`config.mk`:
```
export PLATFORM = asap7
export DESIGN_NAME = execute_result_queue
export DESIGN_NICKNAME = d
export VERILOG_FILES = /design/src/rtl/execute_result_queue.sv
export SDC_FILE = /design/constraint.sdc
export NUM_CORES = 1
export LEC_CHECK = 0
export ABC_AREA = 1
export BUFFER_PORTS_ARGS = -buffer_cell BUFx2_ASAP7_75t_R
export CAP_MARGIN = 20
export CORE_MARGIN = 1
export CORE_UTILIZATION = 55
export CORNER = BC
export CTS_CLUSTER_SIZE = 8
export DETAILED_ROUTE_END_ITERATION = 10
export PLACE_DENSITY = 0.81
export SYNTH_ARGS = -nofsm -noshare
export SYNTH_HDL_FRONTEND = slang
export SYNTH_SLANG_ARGS = --single-unit
```
`constraint.sdc`:
```
# times in ps, capacitances in fF
create_clock -name clk_i -period 314 [get_ports clk_i]
set_input_delay 62.8 -clock clk_i [delete_from_list [all_inputs] [get_ports clk_i]]
set_output_delay 62.8 -clock clk_i [all_outputs]
set_load 5 [all_outputs]
```
`src/rtl/execute_result_queue.sv`:
```
// -----------------------------------------------------------------------------
// execute_result_queue
//
// Small in-order FIFO between the execute stage and the memory stage. Each
// entry carries an execute result, its destination register index and a
// write-back enable. The queue also offers a combinational forwarding lookup
// over its registered contents so that later instructions can pick up a
// result that has not yet reached the register file.
//
// Ports
//   clk_i                  single clock, all state updates on the rising edge
//   rst_i                  synchronous active-high reset (beats flush and push/pop)
//   flush_i                drop every queued entry (mispredict / trap)
//   valid_i / ready_o      execute-side handshake (ready_o = not full)
//   result_i/rd_i/wb_en_i  incoming entry fields
//   valid_o / ready_i      memory-side handshake (valid_o = not empty)
//   result_o/rd_o/wb_en_o  head entry fields, forced to zero while empty
//   count_o                current occupancy, 0..DEPTH
//   fwd_rs_i               source register to look up
//   fwd_hit_o/fwd_data_o   youngest matching queued result, or zero
// -----------------------------------------------------------------------------
module execute_result_queue #(
    parameter int DEPTH = 4
) (
    input  logic                       clk_i,
    input  logic                       rst_i,
    input  logic                       flush_i,
    input  logic                       valid_i,
    output logic                       ready_o,
    input  logic [31:0]                result_i,
    input  logic [4:0]                 rd_i,
    input  logic                       wb_en_i,
    output logic                       valid_o,
    input  logic                       ready_i,
    output logic [31:0]                result_o,
    output logic [4:0]                 rd_o,
    output logic                       wb_en_o,
    output logic [$clog2(DEPTH):0]     count_o,
    input  logic [4:0]                 fwd_rs_i,
    output logic                       fwd_hit_o,
    output logic [31:0]                fwd_data_o
);

    localparam int PTR_W = $clog2(DEPTH);
    localparam int CNT_W = PTR_W + 1;

    localparam logic [PTR_W-1:0] PTR_ZERO = {PTR_W{1'b0}};
    localparam logic [PTR_W-1:0] PTR_ONE  = PTR_W'(1);
    localparam logic [CNT_W-1:0] CNT_ZERO = {CNT_W{1'b0}};
    localparam logic [CNT_W-1:0] CNT_ONE  = CNT_W'(1);
    localparam logic [CNT_W-1:0] CNT_FULL = CNT_W'(DEPTH);

    // Entry storage; deliberately not reset, occupancy decides what is live.
    logic [31:0] result_mem [DEPTH];
    logic [4:0]  rd_mem     [DEPTH];
    logic        wb_en_mem  [DEPTH];

    logic [PTR_W-1:0] head_q,  head_d;
    logic [PTR_W-1:0] tail_q,  tail_d;
    logic [CNT_W-1:0] count_q, count_d;

    logic             push_s;
    logic             pop_s;
    logic [PTR_W-1:0] fwd_idx_s;

    // Handshake flags depend on registered occupancy only, so ready_o never
    // looks at ready_i (no pop-through when full).
    assign ready_o = (count_q != CNT_FULL);
    assign valid_o = (count_q != CNT_ZERO);
    assign count_o = count_q;

    assign push_s = valid_i && ready_o && !flush_i;
    assign pop_s  = valid_o && ready_i && !flush_i;

    // Next-state for pointers and occupancy; flush empties the queue.
    always_comb begin
        head_d  = head_q;
        tail_d  = tail_q;
        count_d = count_q;
        if (flush_i) begin
            head_d  = PTR_ZERO;
            tail_d  = PTR_ZERO;
            count_d = CNT_ZERO;
        end else begin
            // Power-of-two depth: pointer increment wraps DEPTH-1 -> 0 for free.
            if (push_s) begin
                tail_d = tail_q + PTR_ONE;
            end else begin
                tail_d = tail_q;
            end
            if (pop_s) begin
                head_d = head_q + PTR_ONE;
            end else begin
                head_d = head_q;
            end
            case ({push_s, pop_s})
                2'b10:   count_d = count_q + CNT_ONE;
                2'b01:   count_d = count_q - CNT_ONE;
                default: count_d = count_q;
            endcase
        end
    end

    // Control state registers with synchronous reset taking top priority.
    always_ff @(posedge clk_i) begin
        if (rst_i) begin
            head_q  <= PTR_ZERO;
            tail_q  <= PTR_ZERO;
            count_q <= CNT_ZERO;
        end else begin
            head_q  <= head_d;
            tail_q  <= tail_d;
            count_q <= count_d;
        end
    end

    // Entry storage write at the tail slot on an accepted push.
    always_ff @(posedge clk_i) begin
        if (push_s) begin
            result_mem[tail_q] <= result_i;
            rd_mem[tail_q]     <= rd_i;
            wb_en_mem[tail_q]  <= wb_en_i;
        end
    end

    // Head presentation: registered head entry, zeroed while the queue is empty.
    always_comb begin
        result_o = 32'd0;
        rd_o     = 5'd0;
        wb_en_o  = 1'b0;
        if (valid_o) begin
            result_o = result_mem[head_q];
            rd_o     = rd_mem[head_q];
            wb_en_o  = wb_en_mem[head_q];
        end else begin
            result_o = 32'd0;
            rd_o     = 5'd0;
            wb_en_o  = 1'b0;
        end
    end

    // Forwarding search from oldest to youngest so the last match (youngest)
    // wins. Only registered entries are visited, so the beat being pushed
    // this cycle is invisible while the head being popped is still found.
    always_comb begin
        fwd_hit_o  = 1'b0;
        fwd_data_o = 32'd0;
        fwd_idx_s  = PTR_ZERO;
        for (int i = 0; i < DEPTH; i++) begin
            fwd_idx_s = head_q + PTR_W'(i);
            if ((CNT_W'(i) < count_q) && wb_en_mem[fwd_idx_s] &&
                (rd_mem[fwd_idx_s] == fwd_rs_i) && (fwd_rs_i != 5'd0)) begin
                fwd_hit_o  = 1'b1;
                fwd_data_o = result_mem[fwd_idx_s];
            end else begin
                fwd_hit_o  = fwd_hit_o;
                fwd_data_o = fwd_data_o;
            end
        end
    end

endmodule
```
==> results.json, run 1 <==
{
  "ys_types": 29,
  "final_area_um2": 223,
  "final_cells": 2171,
  "htree_num_levels": 4,
  "drtIter0Drc": 345,
  "yosys_warnings": 1,
  "hpwl_mm": 3.47,
  "synth.net_count": 1928,
  "cts_sinks": 161,
  "total_leakage_power_uw": 0.158,
  "violations": "setup timing",
  "rsz0062_at_grt": "true",
  "die_y_um": 21.0,
  "clock_path_buffers": 2,
  "cts_tree": "built",
  "cp-end-kind": "output port",
  "clk_latency_ps": 65,
  "area_growth_pct": 12.2,
  "path_clk_slew_ps": 16,
  "maxSlewViolCount": 0,
  "globalRoute.totalOverflow": 0,
  "r2r_slack_ps": 60,
  "grt_max_degree": 66,
  "io_buffers": 123,
  "maxCapViolCount": 0,
  "coreArea_um2": 358,
  "tightestPinTransition_ps": 113,
  "synth_cells": 1880,
  "start_util": 0.554,
  "drt-vias-per-instance": 7.54,
  "gr-usage-all-layers": 0.133,
  "worstPathMaxFanout": 11,
  "max_slew_margin": 0.648,
  "synth-seq-cells": 161,
  "layout.nets": 2066,
  "setup.worst_path.start_class": "register",
  "dieArea_um2": 441,
  "wirelength_mm": 4.83,
  "hold_buffers": 0,
  "drc": 0,
  "io_pins": 124,
  "hold_viol_final": 0,
  "cts_root_buffer": "BUFx4",
  "status": "finished, violations left",
  "dr.pass1.iters": 4,
  "ys_seq_area_frac": 0.237,
  "place_inst": 2131,
  "fin_ws_ps": -97.0,
  "grt_pass1_vias": 14900,
  "post-route-period-util": 1.31,
  "fin_skew_ps": 5.57,
  "n_antenna_cell": 0,
  "period_minus_slack_ps": 411,
  "layout-drive-gt1-share": 0.196,
  "place_area_um2": 214,
  "required_ps": 251,
  "netlist_area_um2": 198,
  "avgSynthCellArea_um2": 0.106,
  "vias": 16400,
  "fmax_ghz": 2.43,
  "min_path_type": "input pin to register",
  "fill_cells": 1959,
  "pwr_density_cell_mw_per_mm2": 10900,
  "critical_path_class": "register to output port",
  "antenna_left": 0,
  "die_w_um": 21.0,
  "grt_pass1_wl_mm": 7.46,
  "crit_arrival_ps": 348,
  "fin_setup_tns_ps": -3023,
  "cts_buffers": 17,
  "num_rows": 70,
  "wl_per_cell_um": 2.23,
  "ir_drop_v": 0.00452,
  "gp_congestion": 0.575,
  "finalSetupViolations": 33
}
[placed cells by master (no fill, tap or decap), drive strengths merged]
cell type  instances
OAI21             70
AO221             32
XOR2              13
AOI21             90
XNOR2              1
DFFHQN           161
OA21              22
NOR3              37
AO32               1
INV              219
AOI211             1
OR3                5
BUF              288
AND2              45
NAND2            140
NOR2             395
AO21             438
AO22               1
OAI22              2
CKINVDC            1
AND3              69
[synth_stat cells (all sizes together)]
library cell	number	area share
AO21	438	0.19
NOR2	395	0.17
INV	213	0.047
DFFHQN	161	0.24
BUF	144	0.059
NAND2	140	0.062
AOI21	90	0.053
OAI21	70	0.041
AND3	69	0.030
AND2	45	0.020
NOR3	37	0.031
AO221	32	0.024
OA21	22	0.011
XOR2	13	0.011
OR3	5	0.0022
OAI22	2	0.0015
AO22	1	0.00066
AO32	1	0.00059
AOI211	1	0.00088
XNOR2	1	0.00081
[routing by layer]
layer	GRT usage	up-vias	share of wire	wire, µm
M6	0	0	0	0
M4	0.0295	129	0.14	661
M7	0	-	0	0
M3	0.293	1202	0.52	2500
M5	0.0199	0	0.019	91
M2	0.297	8622	0.33	1580
M1	-	6406	-	-
[critical path, stage by stage (launching register included)]
cell      delay [ps]
DFFHQNx3          60
INVx3             14
BUFx6f            18
BUFx3             19
NOR2x1            11
OA21x2            20
OA21x2            18
OAI21x1            8
INVx1             12
NAND2x2           19
BUFx6f            21
NOR3x1            16
AOI21x1           13
BUFx2             21
[timing repair]
item,CTS,global route
setup buffers,0,3
gates resized for setup,50,23
endpoints found under the setup margin,68,68
cloned,4,1
pin swaps,8,0
[sequential cells by signal (all words and copies together), names as in the netlist, named ones only]
register / cells
wb_en_mem: 4
count_o: 3
rd_mem: 20
tail_q: 2
head_q: 2
result_mem: 128
[kinds of logic (layout without fill, tap and decap cells)]
kind of cell    after synthesis  in the layout  synth area share
flops                       161            161             0.237
xor+xnor                     14             14            0.0114
compound gates              657            657             0.326
buf+inv                     357            508             0.106
simple gates                691            691             0.320
[layout make-up]
type / count / area (µm²) / share of cell area
inverter: 213 / 9.45 / 0.0424
tap: 140 / 4.08 / 0.0183
multi-input combinational: 1362 / 131 / 0.588
clock inverter: 7 / 0.904 / 0.00406
sequential: 161 / 47.0 / 0.211
timing repair buffer: 263 / 25.3 / 0.114
clock buffer: 25 / 5.09 / 0.0229
[worst paths after layout]
path | start | endpoint | depth (start not counted)
worst max-delay path | head_q[0] | fwd_data_o[29] | 13
worst min-delay path | rd_i[1] | rd_mem[0][1] | 2
worst max register to register | count_o[1] | result_mem[3][0] | 8
worst min register to register | tail_q[0] | tail_q[0] | 1
[metrics by stage]
stage | worst slack (ps) | utilization | hold slack (ps) | total power [µW]
5_1_grt | -106 | 0.622 | 12.1 | 2480
3_3_place_gp | -22.7 | 0.598 | 47.8 | 1630
6_report | -97.0 | 0.622 | 15.6 | 2430
2_1_floorplan | -0.497 | - | 44.8 | 1550
3_5_place_dp | -24.1 | 0.598 | 47.7 | 1640
4_1_cts | -89.9 | 0.619 | 14.2 | 2420
[power by group]
| part | switching (µW) | internal [µW] |
|---|---|---|
| Sequential | 65.7 | 915 |
| Clock | 327 | 468 |
| Combinational | 364 | 287 |
| Total | 757 | 1670 |
No activity file was read; power rests on OpenSTA's default activity.
==> inputs of run 2 (changes only) <==
--- a/config.mk
+++ b/config.mk
@@ -13,6 +13,8 @@
 export CORNER = BC
 export CTS_CLUSTER_SIZE = 8
 export DETAILED_ROUTE_END_ITERATION = 10
+export GPL_TIMING_DRIVEN = 0
+export MAX_ROUTING_LAYER = M5
 export PLACE_DENSITY = 0.81
 export SYNTH_ARGS = -nofsm -noshare
 export SYNTH_HDL_FRONTEND = slang
==> run 2 against run 1 <==
Effect of this change:
- the flow still finishes with violations (setup timing)
- clock-buffer cell count fell by 1
- largest power group unchanged
- global-route usage grew 7.0 points
- worst setup slack worse by 12 ps
- power grew 2.4%
- cell area rose by 2.2%
- sequential power barely moved
- sequential share of layout area fell by 0.46 points
- critical path depth rose by 3
==> results.json, run 2 (synthesis results as in run 1) <==
{
  "wl_per_cell_um": 2.59,
  "place_inst": 2142,
  "route.m3.wl_mm": 2.93,
  "critical_path_class": "register to output port",
  "coreArea_um2": 358,
  "io_buffers": 122,
  "gr-usage-all-layers": 0.203,
  "globalRoute.totalOverflow": 0,
  "fin_ws_ps": -109,
  "r2r_slack_ps": 35,
  "cts_root_buffer": "BUFx4",
  "dr.pass1.iters": 4,
  "worstReg2RegStart": "count_o[2]",
  "cts_sinks": 161,
  "layout_common_cells": "AO21x1 (436), NOR2x1 (384), INVx1 (207), DFFHQNx1 (158), BUFx2 (151)",
  "post-route-period-util": 1.35,
  "layout-drive-gt1-share": 0.217,
  "cp-end-kind": "output port",
  "crit_path_frequent_cell": "BUFx6f",
  "cp_slowest_cell": "DFFHQNx2",
  "pwr-share-comb": 0.267,
  "rsz0062_at_grt": "true",
  "drtIter0Drc": 448,
  "cts_tree": "built",
  "maxCapViolCount": 0,
  "r2r.worst_path.cells": 9,
  "top_regs": "result_mem: 128 flops, rd_mem: 20 flops, wb_en_mem: 4 flops",
  "grt_pass1_wl_mm": 8.41,
  "multiInputGateArea_um2": 132,
  "clk_latency_ps": 71,
  "m2_length_mm": 1.84,
  "die_w_um": 21.0,
  "status": "finished, violations left",
  "fmax_ghz": 2.37,
  "fin_setup_tns_ps": -4104,
  "r2r_end": "result_mem[1][26]",
  "holdPathStages": 2,
  "gp_congestion": 0.665,
  "cts_buffers": 17,
  "tightestPinTransition_ps": 67.3,
  "die_y_um": 21.0,
  "grt_pass1_vias": 15400,
  "hold_buffers": 0,
  "fill_cells": 1947,
  "setup.worst_path.start_class": "register",
  "pwr-share-clk": 0.339,
  "final_cells": 2214,
  "largest_register_ffs": 128,
  "hold_viol_final": 0,
  "required_ps": 251,
  "min_path_type": "input pin to register",
  "crit_arrival_ps": 360,
  "grt_max_degree": 17,
  "drt-vias-per-instance": 7.86,
  "num_rows": 70,
  "path_clk_slew_ps": 18,
  "drc": 0,
  "cell_internal_pwr_uw": 1690,
  "dr_wl_m4_um": 810,
  "area_growth_pct": 14.7,
  "hold_start": "rd_i[3]",
  "vias": 17400,
  "switching_power_uw": 798,
  "max_slew_margin": 0.790,
  "finalPower_uw": 2480,
  "n_antenna_cell": 0,
  "worstPathMaxFanout": 10,
  "pwr_density_cell_mw_per_mm2": 10900,
  "finalSetupViolations": 65,
  "antenna_left": 0,
  "violations": "setup timing",
  "dieArea_um2": 441,
  "maxSlewViolCount": 0,
  "period_minus_slack_ps": 423,
  "wirelength_mm": 5.74,
  "p_seq_frac": 0.395,
  "hpwl_mm": 4.09,
  "io_pins": 124,
  "holdPathEnd": "rd_mem[3][3]",
  "htree_num_levels": 4,
  "cpPeakStageDelay_ps": 55,
  "start_util": 0.554,
  "finalCoreUtilization": 0.635,
  "largest_register": "result_mem",
  "ir_drop_v": 0.00581,
  "fin_skew_ps": 8.30,
  "swShare": 0.321,
  "layout.nets": 2109,
  "clock_path_buffers": 2,
  "final_common_cell": "AO21x1",
  "regArea_um2": 47.0,
  "total_leakage_power_uw": 0.165,
  "worstPathCellList": "BUFx6f -> BUFx6f -> NOR2x1 -> NOR2x1 -> BUFx6f -> NAND2x2 -> AOI21x1 -> OAI21x1 -> NOR2x1 -> NAND2x2 -> BUFx6f -> BUFx12f -> OAI21x1 -> NAND2x1 -> AOI21x1 -> BUFx3"
}
==> run 2: repair_timing <==
item                                    in CTS  in global routing
setup buffers                               26                  8
endpoints found under the setup margin      71                 70
pin swaps                                   37                 18
endpoints found under the hold margin        0                  0
gates resized for setup                    178                 24
cloned                                       6                  0
==> run 2: layer usage <==
layer,share of wire,global-route usage
M2,0.32,0.352
M5,0.028,0.0287
M4,0.14,0.0268
M7,0,-
M6,0,-
M3,0.51,0.342
==> run 2: per-stage QoR <==
| stage | hold WS, ps | setup WS, ps | instance area [µm²] |
|---|---|---|---|
| floorplan | 44.8 | -0.497 | 199 |
| global placement | 47.4 | -62.6 | 212 |
| detailed placement | 47.7 | -65.5 | 212 |
| CTS | 15.0 | -98.6 | 225 |
| global route | 12.0 | -114 | 228 |
| finish | 11.4 | -109 | 228 |
==> run 2: worst max-delay path by stage <==
stage | from | to | slack (ps) | cells past startpoint
final | head_q[0] | fwd_data_o[29] | -109 | 16
after global routing | head_q[0] | fwd_data_o[27] | -114 | 13
after CTS | head_q[0] | fwd_data_o[27] | -99 | 13
after detailed placement | fwd_rs_i[4] | fwd_data_o[3] | -65 | 13
after global placement | fwd_rs_i[4] | fwd_data_o[6] | -63 | 13
after floorplan | register | fwd_data_o[10] | -0.5 | 11
==> run 2: final cells by class <==
class | count | share of cell area
multi-input combinational | 1362 | 0.578
sequential | 161 | 0.207
buffer | 144 | 0.0650
timing repair buffer | 162 | 0.0621
inverter | 213 | 0.0416
clock buffer | 24 | 0.0226
tap | 140 | 0.0179
clock inverter | 8 | 0.00590
==> run 2: critical path, delay by kind of cell (launching register included) <==
family	cells	cell delay, ps
AO/OA/AOI/OAI	4	42
buffers and inverters	6	106
AND/OR/NAND/NOR	6	73
flip-flops	1	55
==> run 2: power groups by stage <==
stage,combinational (µW),clock [µW],sequential (µW)
global route,684,857,984
global placement,617,0,1000
floorplan,551,0,997
detailed placement,627,0,1000
finish,663,841,980
CTS,646,831,980
==> inputs of run 3 (changes only) <==
--- a/config.mk
+++ b/config.mk
@@ -14,7 +14,6 @@
 export CTS_CLUSTER_SIZE = 8
 export DETAILED_ROUTE_END_ITERATION = 10
 export GPL_TIMING_DRIVEN = 0
-export MAX_ROUTING_LAYER = M5
 export PLACE_DENSITY = 0.81
 export SYNTH_ARGS = -nofsm -noshare
 export SYNTH_HDL_FRONTEND = slang
==> run 3 against run 2 <==
Effect of this change:
- the run still ends with setup timing unresolved
- clock power is essentially flat
- combinational power is essentially flat
- cell count is essentially flat
- sequential power is essentially flat
- critical endpoint unchanged
- cell area is essentially flat
- wire length is essentially flat
- sequential share of layout area is essentially flat
- register-to-register slack is essentially flat
- worst setup slack lost 3.7 ps
- die area is the same
- largest cell class unchanged
- clock skew shrank 0.37 ps
- power is essentially flat
==> results.json, run 3 (synthesis results as in run 1) <==
{
  "io_pins": 124,
  "finalSetupViolations": 65,
  "dp_worst_setup_slack_ps": -65.3,
  "antenna_left": 0,
  "n_antenna_cell": 0,
  "total_leakage_power_uw": 0.165,
  "drtIter0Drc": 357,
  "largest_register": "result_mem",
  "start_util": 0.554,
  "violations": "setup timing",
  "layout-drive-gt1-share": 0.216,
  "fmax_ghz": 2.35,
  "critical_path_class": "register to output port",
  "vias": 17600,
  "setup.worst_path.start_class": "register",
  "hold_start": "rd_i[1]",
  "pwr_density_cell_mw_per_mm2": 10900,
  "min_path_type": "input pin to register",
  "die_y_um": 21.0,
  "period_minus_slack_ps": 426,
  "crit_arrival_ps": 364,
  "globalRoute.totalOverflow": 0,
  "hold_buffers": 0,
  "fin_ws_ps": -112,
  "required_ps": 251,
  "clock_path_buffers": 2,
  "ir_drop_v": 0.00584,
  "layout_common_cells": "AO21x1 (436), NOR2x1 (384), INVx1 (208), DFFHQNx1 (158), BUFx2 (151)",
  "clk_latency_ps": 70,
  "dieArea_um2": 441,
  "die_w_um": 21.0,
  "finalCoreUtilization": 0.635,
  "gr-usage-all-layers": 0.156,
  "maxSlewViolCount": 0,
  "grt_pass1_wl_mm": 8.40,
  "top_regs": "result_mem: 128 flops, rd_mem: 20 flops, wb_en_mem: 4 flops",
  "status": "finished, violations left",
  "fin_skew_ps": 7.94,
  "grt_pass1_vias": 15500,
  "cts_buffers": 17,
  "path_clk_slew_ps": 17,
  "area_growth_pct": 14.7,
  "wl_per_cell_um": 2.60,
  "holdPathStages": 2,
  "htree_num_levels": 4,
  "cp-end-kind": "output port",
  "tightestPinTransition_ps": 66.7,
  "max_slew_margin": 0.792,
  "cts_root_buffer": "BUFx4",
  "coreArea_um2": 358,
  "drc": 0,
  "holdPathEnd": "rd_mem[3][1]",
  "grt_max_degree": 17,
  "final_cells": 2213,
  "r2r_end": "rd_mem[2][0]",
  "cts_sinks": 161,
  "maxCapViolCount": 0,
  "worstReg2RegStart": "count_o[2]",
  "gp_congestion": 0.601,
  "num_rows": 70,
  "cts_tree": "built",
  "worstPathMaxFanout": 5,
  "r2r_slack_ps": 36,
  "io_buffers": 122,
  "largest_register_ffs": 128,
  "rsz0062_at_grt": "true",
  "dr.pass1.iters": 4,
  "layout.nets": 2108,
  "wirelength_mm": 5.75,
  "final_common_cell": "AO21x1",
  "hold_viol_final": 0,
  "drt-vias-per-instance": 7.93,
  "place_inst": 2142,
  "hpwl_mm": 4.09,
  "r2r.worst_path.cells": 9,
  "post-route-period-util": 1.36
}
[run 3: cell types whose count changed in the layout (fill, tap and decap cells not counted)]
cell	delta
BUFx3	-2
INVx2	-1
BUFx6f	+1
INVx1	+1
[run 3: through the flow]
step | setup TNS [ps] | hold WS (ps) | power (µW) | instance area [µm²]
after floorplan | -14.9 | 44.8 | 1550 | 199
after global placement | -1898 | 47.4 | 1620 | 212
after detailed placement | -1947 | 47.7 | 1630 | 212
after CTS | -3284 | 15.0 | 2460 | 225
after global routing | -4305 | 12.0 | 2520 | 227
final | -4015 | 12.3 | 2480 | 227
[run 3: layout make-up]
cell class / count / area (µm²)
repair buffers: 161 / 14.1
multi-input cells: 1362 / 132
fillers: 1948 / 131
inverters: 213 / 9.45
well taps: 140 / 4.08
plain buffers: 144 / 14.8
flip-flops and latches: 161 / 47.0
clock buffers: 24 / 5.13
clock inverters: 8 / 1.34
[run 3: worst max path at each step]
stage	startpoint	to	slack (ps)	cells after the start
final	head_q[0]	fwd_data_o[29]	-112	15
after global routing	head_q[0]	fwd_data_o[29]	-116	15
after CTS	head_q[0]	fwd_data_o[27]	-98	13
after detailed placement	fwd_rs_i[4]	fwd_data_o[3]	-65	13
after global placement	fwd_rs_i[4]	fwd_data_o[6]	-62	13
after floorplan	register	fwd_data_o[10]	-0.5	11
[run 3: power breakdown]
| group | switching, µW | leakage, µW | internal, µW |
|---|---|---|---|
| combinational | 376 | 0.133 | 286 |
| sequential | 66.2 | 0.0258 | 914 |
| clock | 355 | 0.00570 | 486 |
| total | 798 | 0.165 | 1690 |
[run 3: routing by layer]
layer	vias up	routed length (µm)	GRT usage	share of wire
M6	2	5	0.000144	0.00087
M3	1646	2920	0.338	0.51
M2	9171	1790	0.346	0.31
M4	235	850	0.0341	0.15
M7	-	0	0.00206	0
M1	6489	-	-	-
M5	8	176	0.0310	0.031
[run 3: worst max-delay path, cell delays in order (launching register included)]
cell,delay [ps]
DFFHQNx2,53
BUFx3,18
XNOR2x2,29
BUFx6f,17
BUFx6f,14
NAND2x1,11
AOI21x1,8
OAI21x1,16
NOR2x1,16
NAND2x2,18
BUFx6f,19
BUFx12f,15
OAI21x1,10
NAND2x1,10
AOI21x1,10
BUFx3,19
[run 3: what timing repair did]
action | 4_1_cts | 5_1_grt
gates resized for setup | 178 | 23
cloned | 6 | 0
setup buffers | 26 | 7
pin swaps | 37 | 21
endpoints found under the setup margin | 71 | 70
hold endpoints to repair | 0 | 0
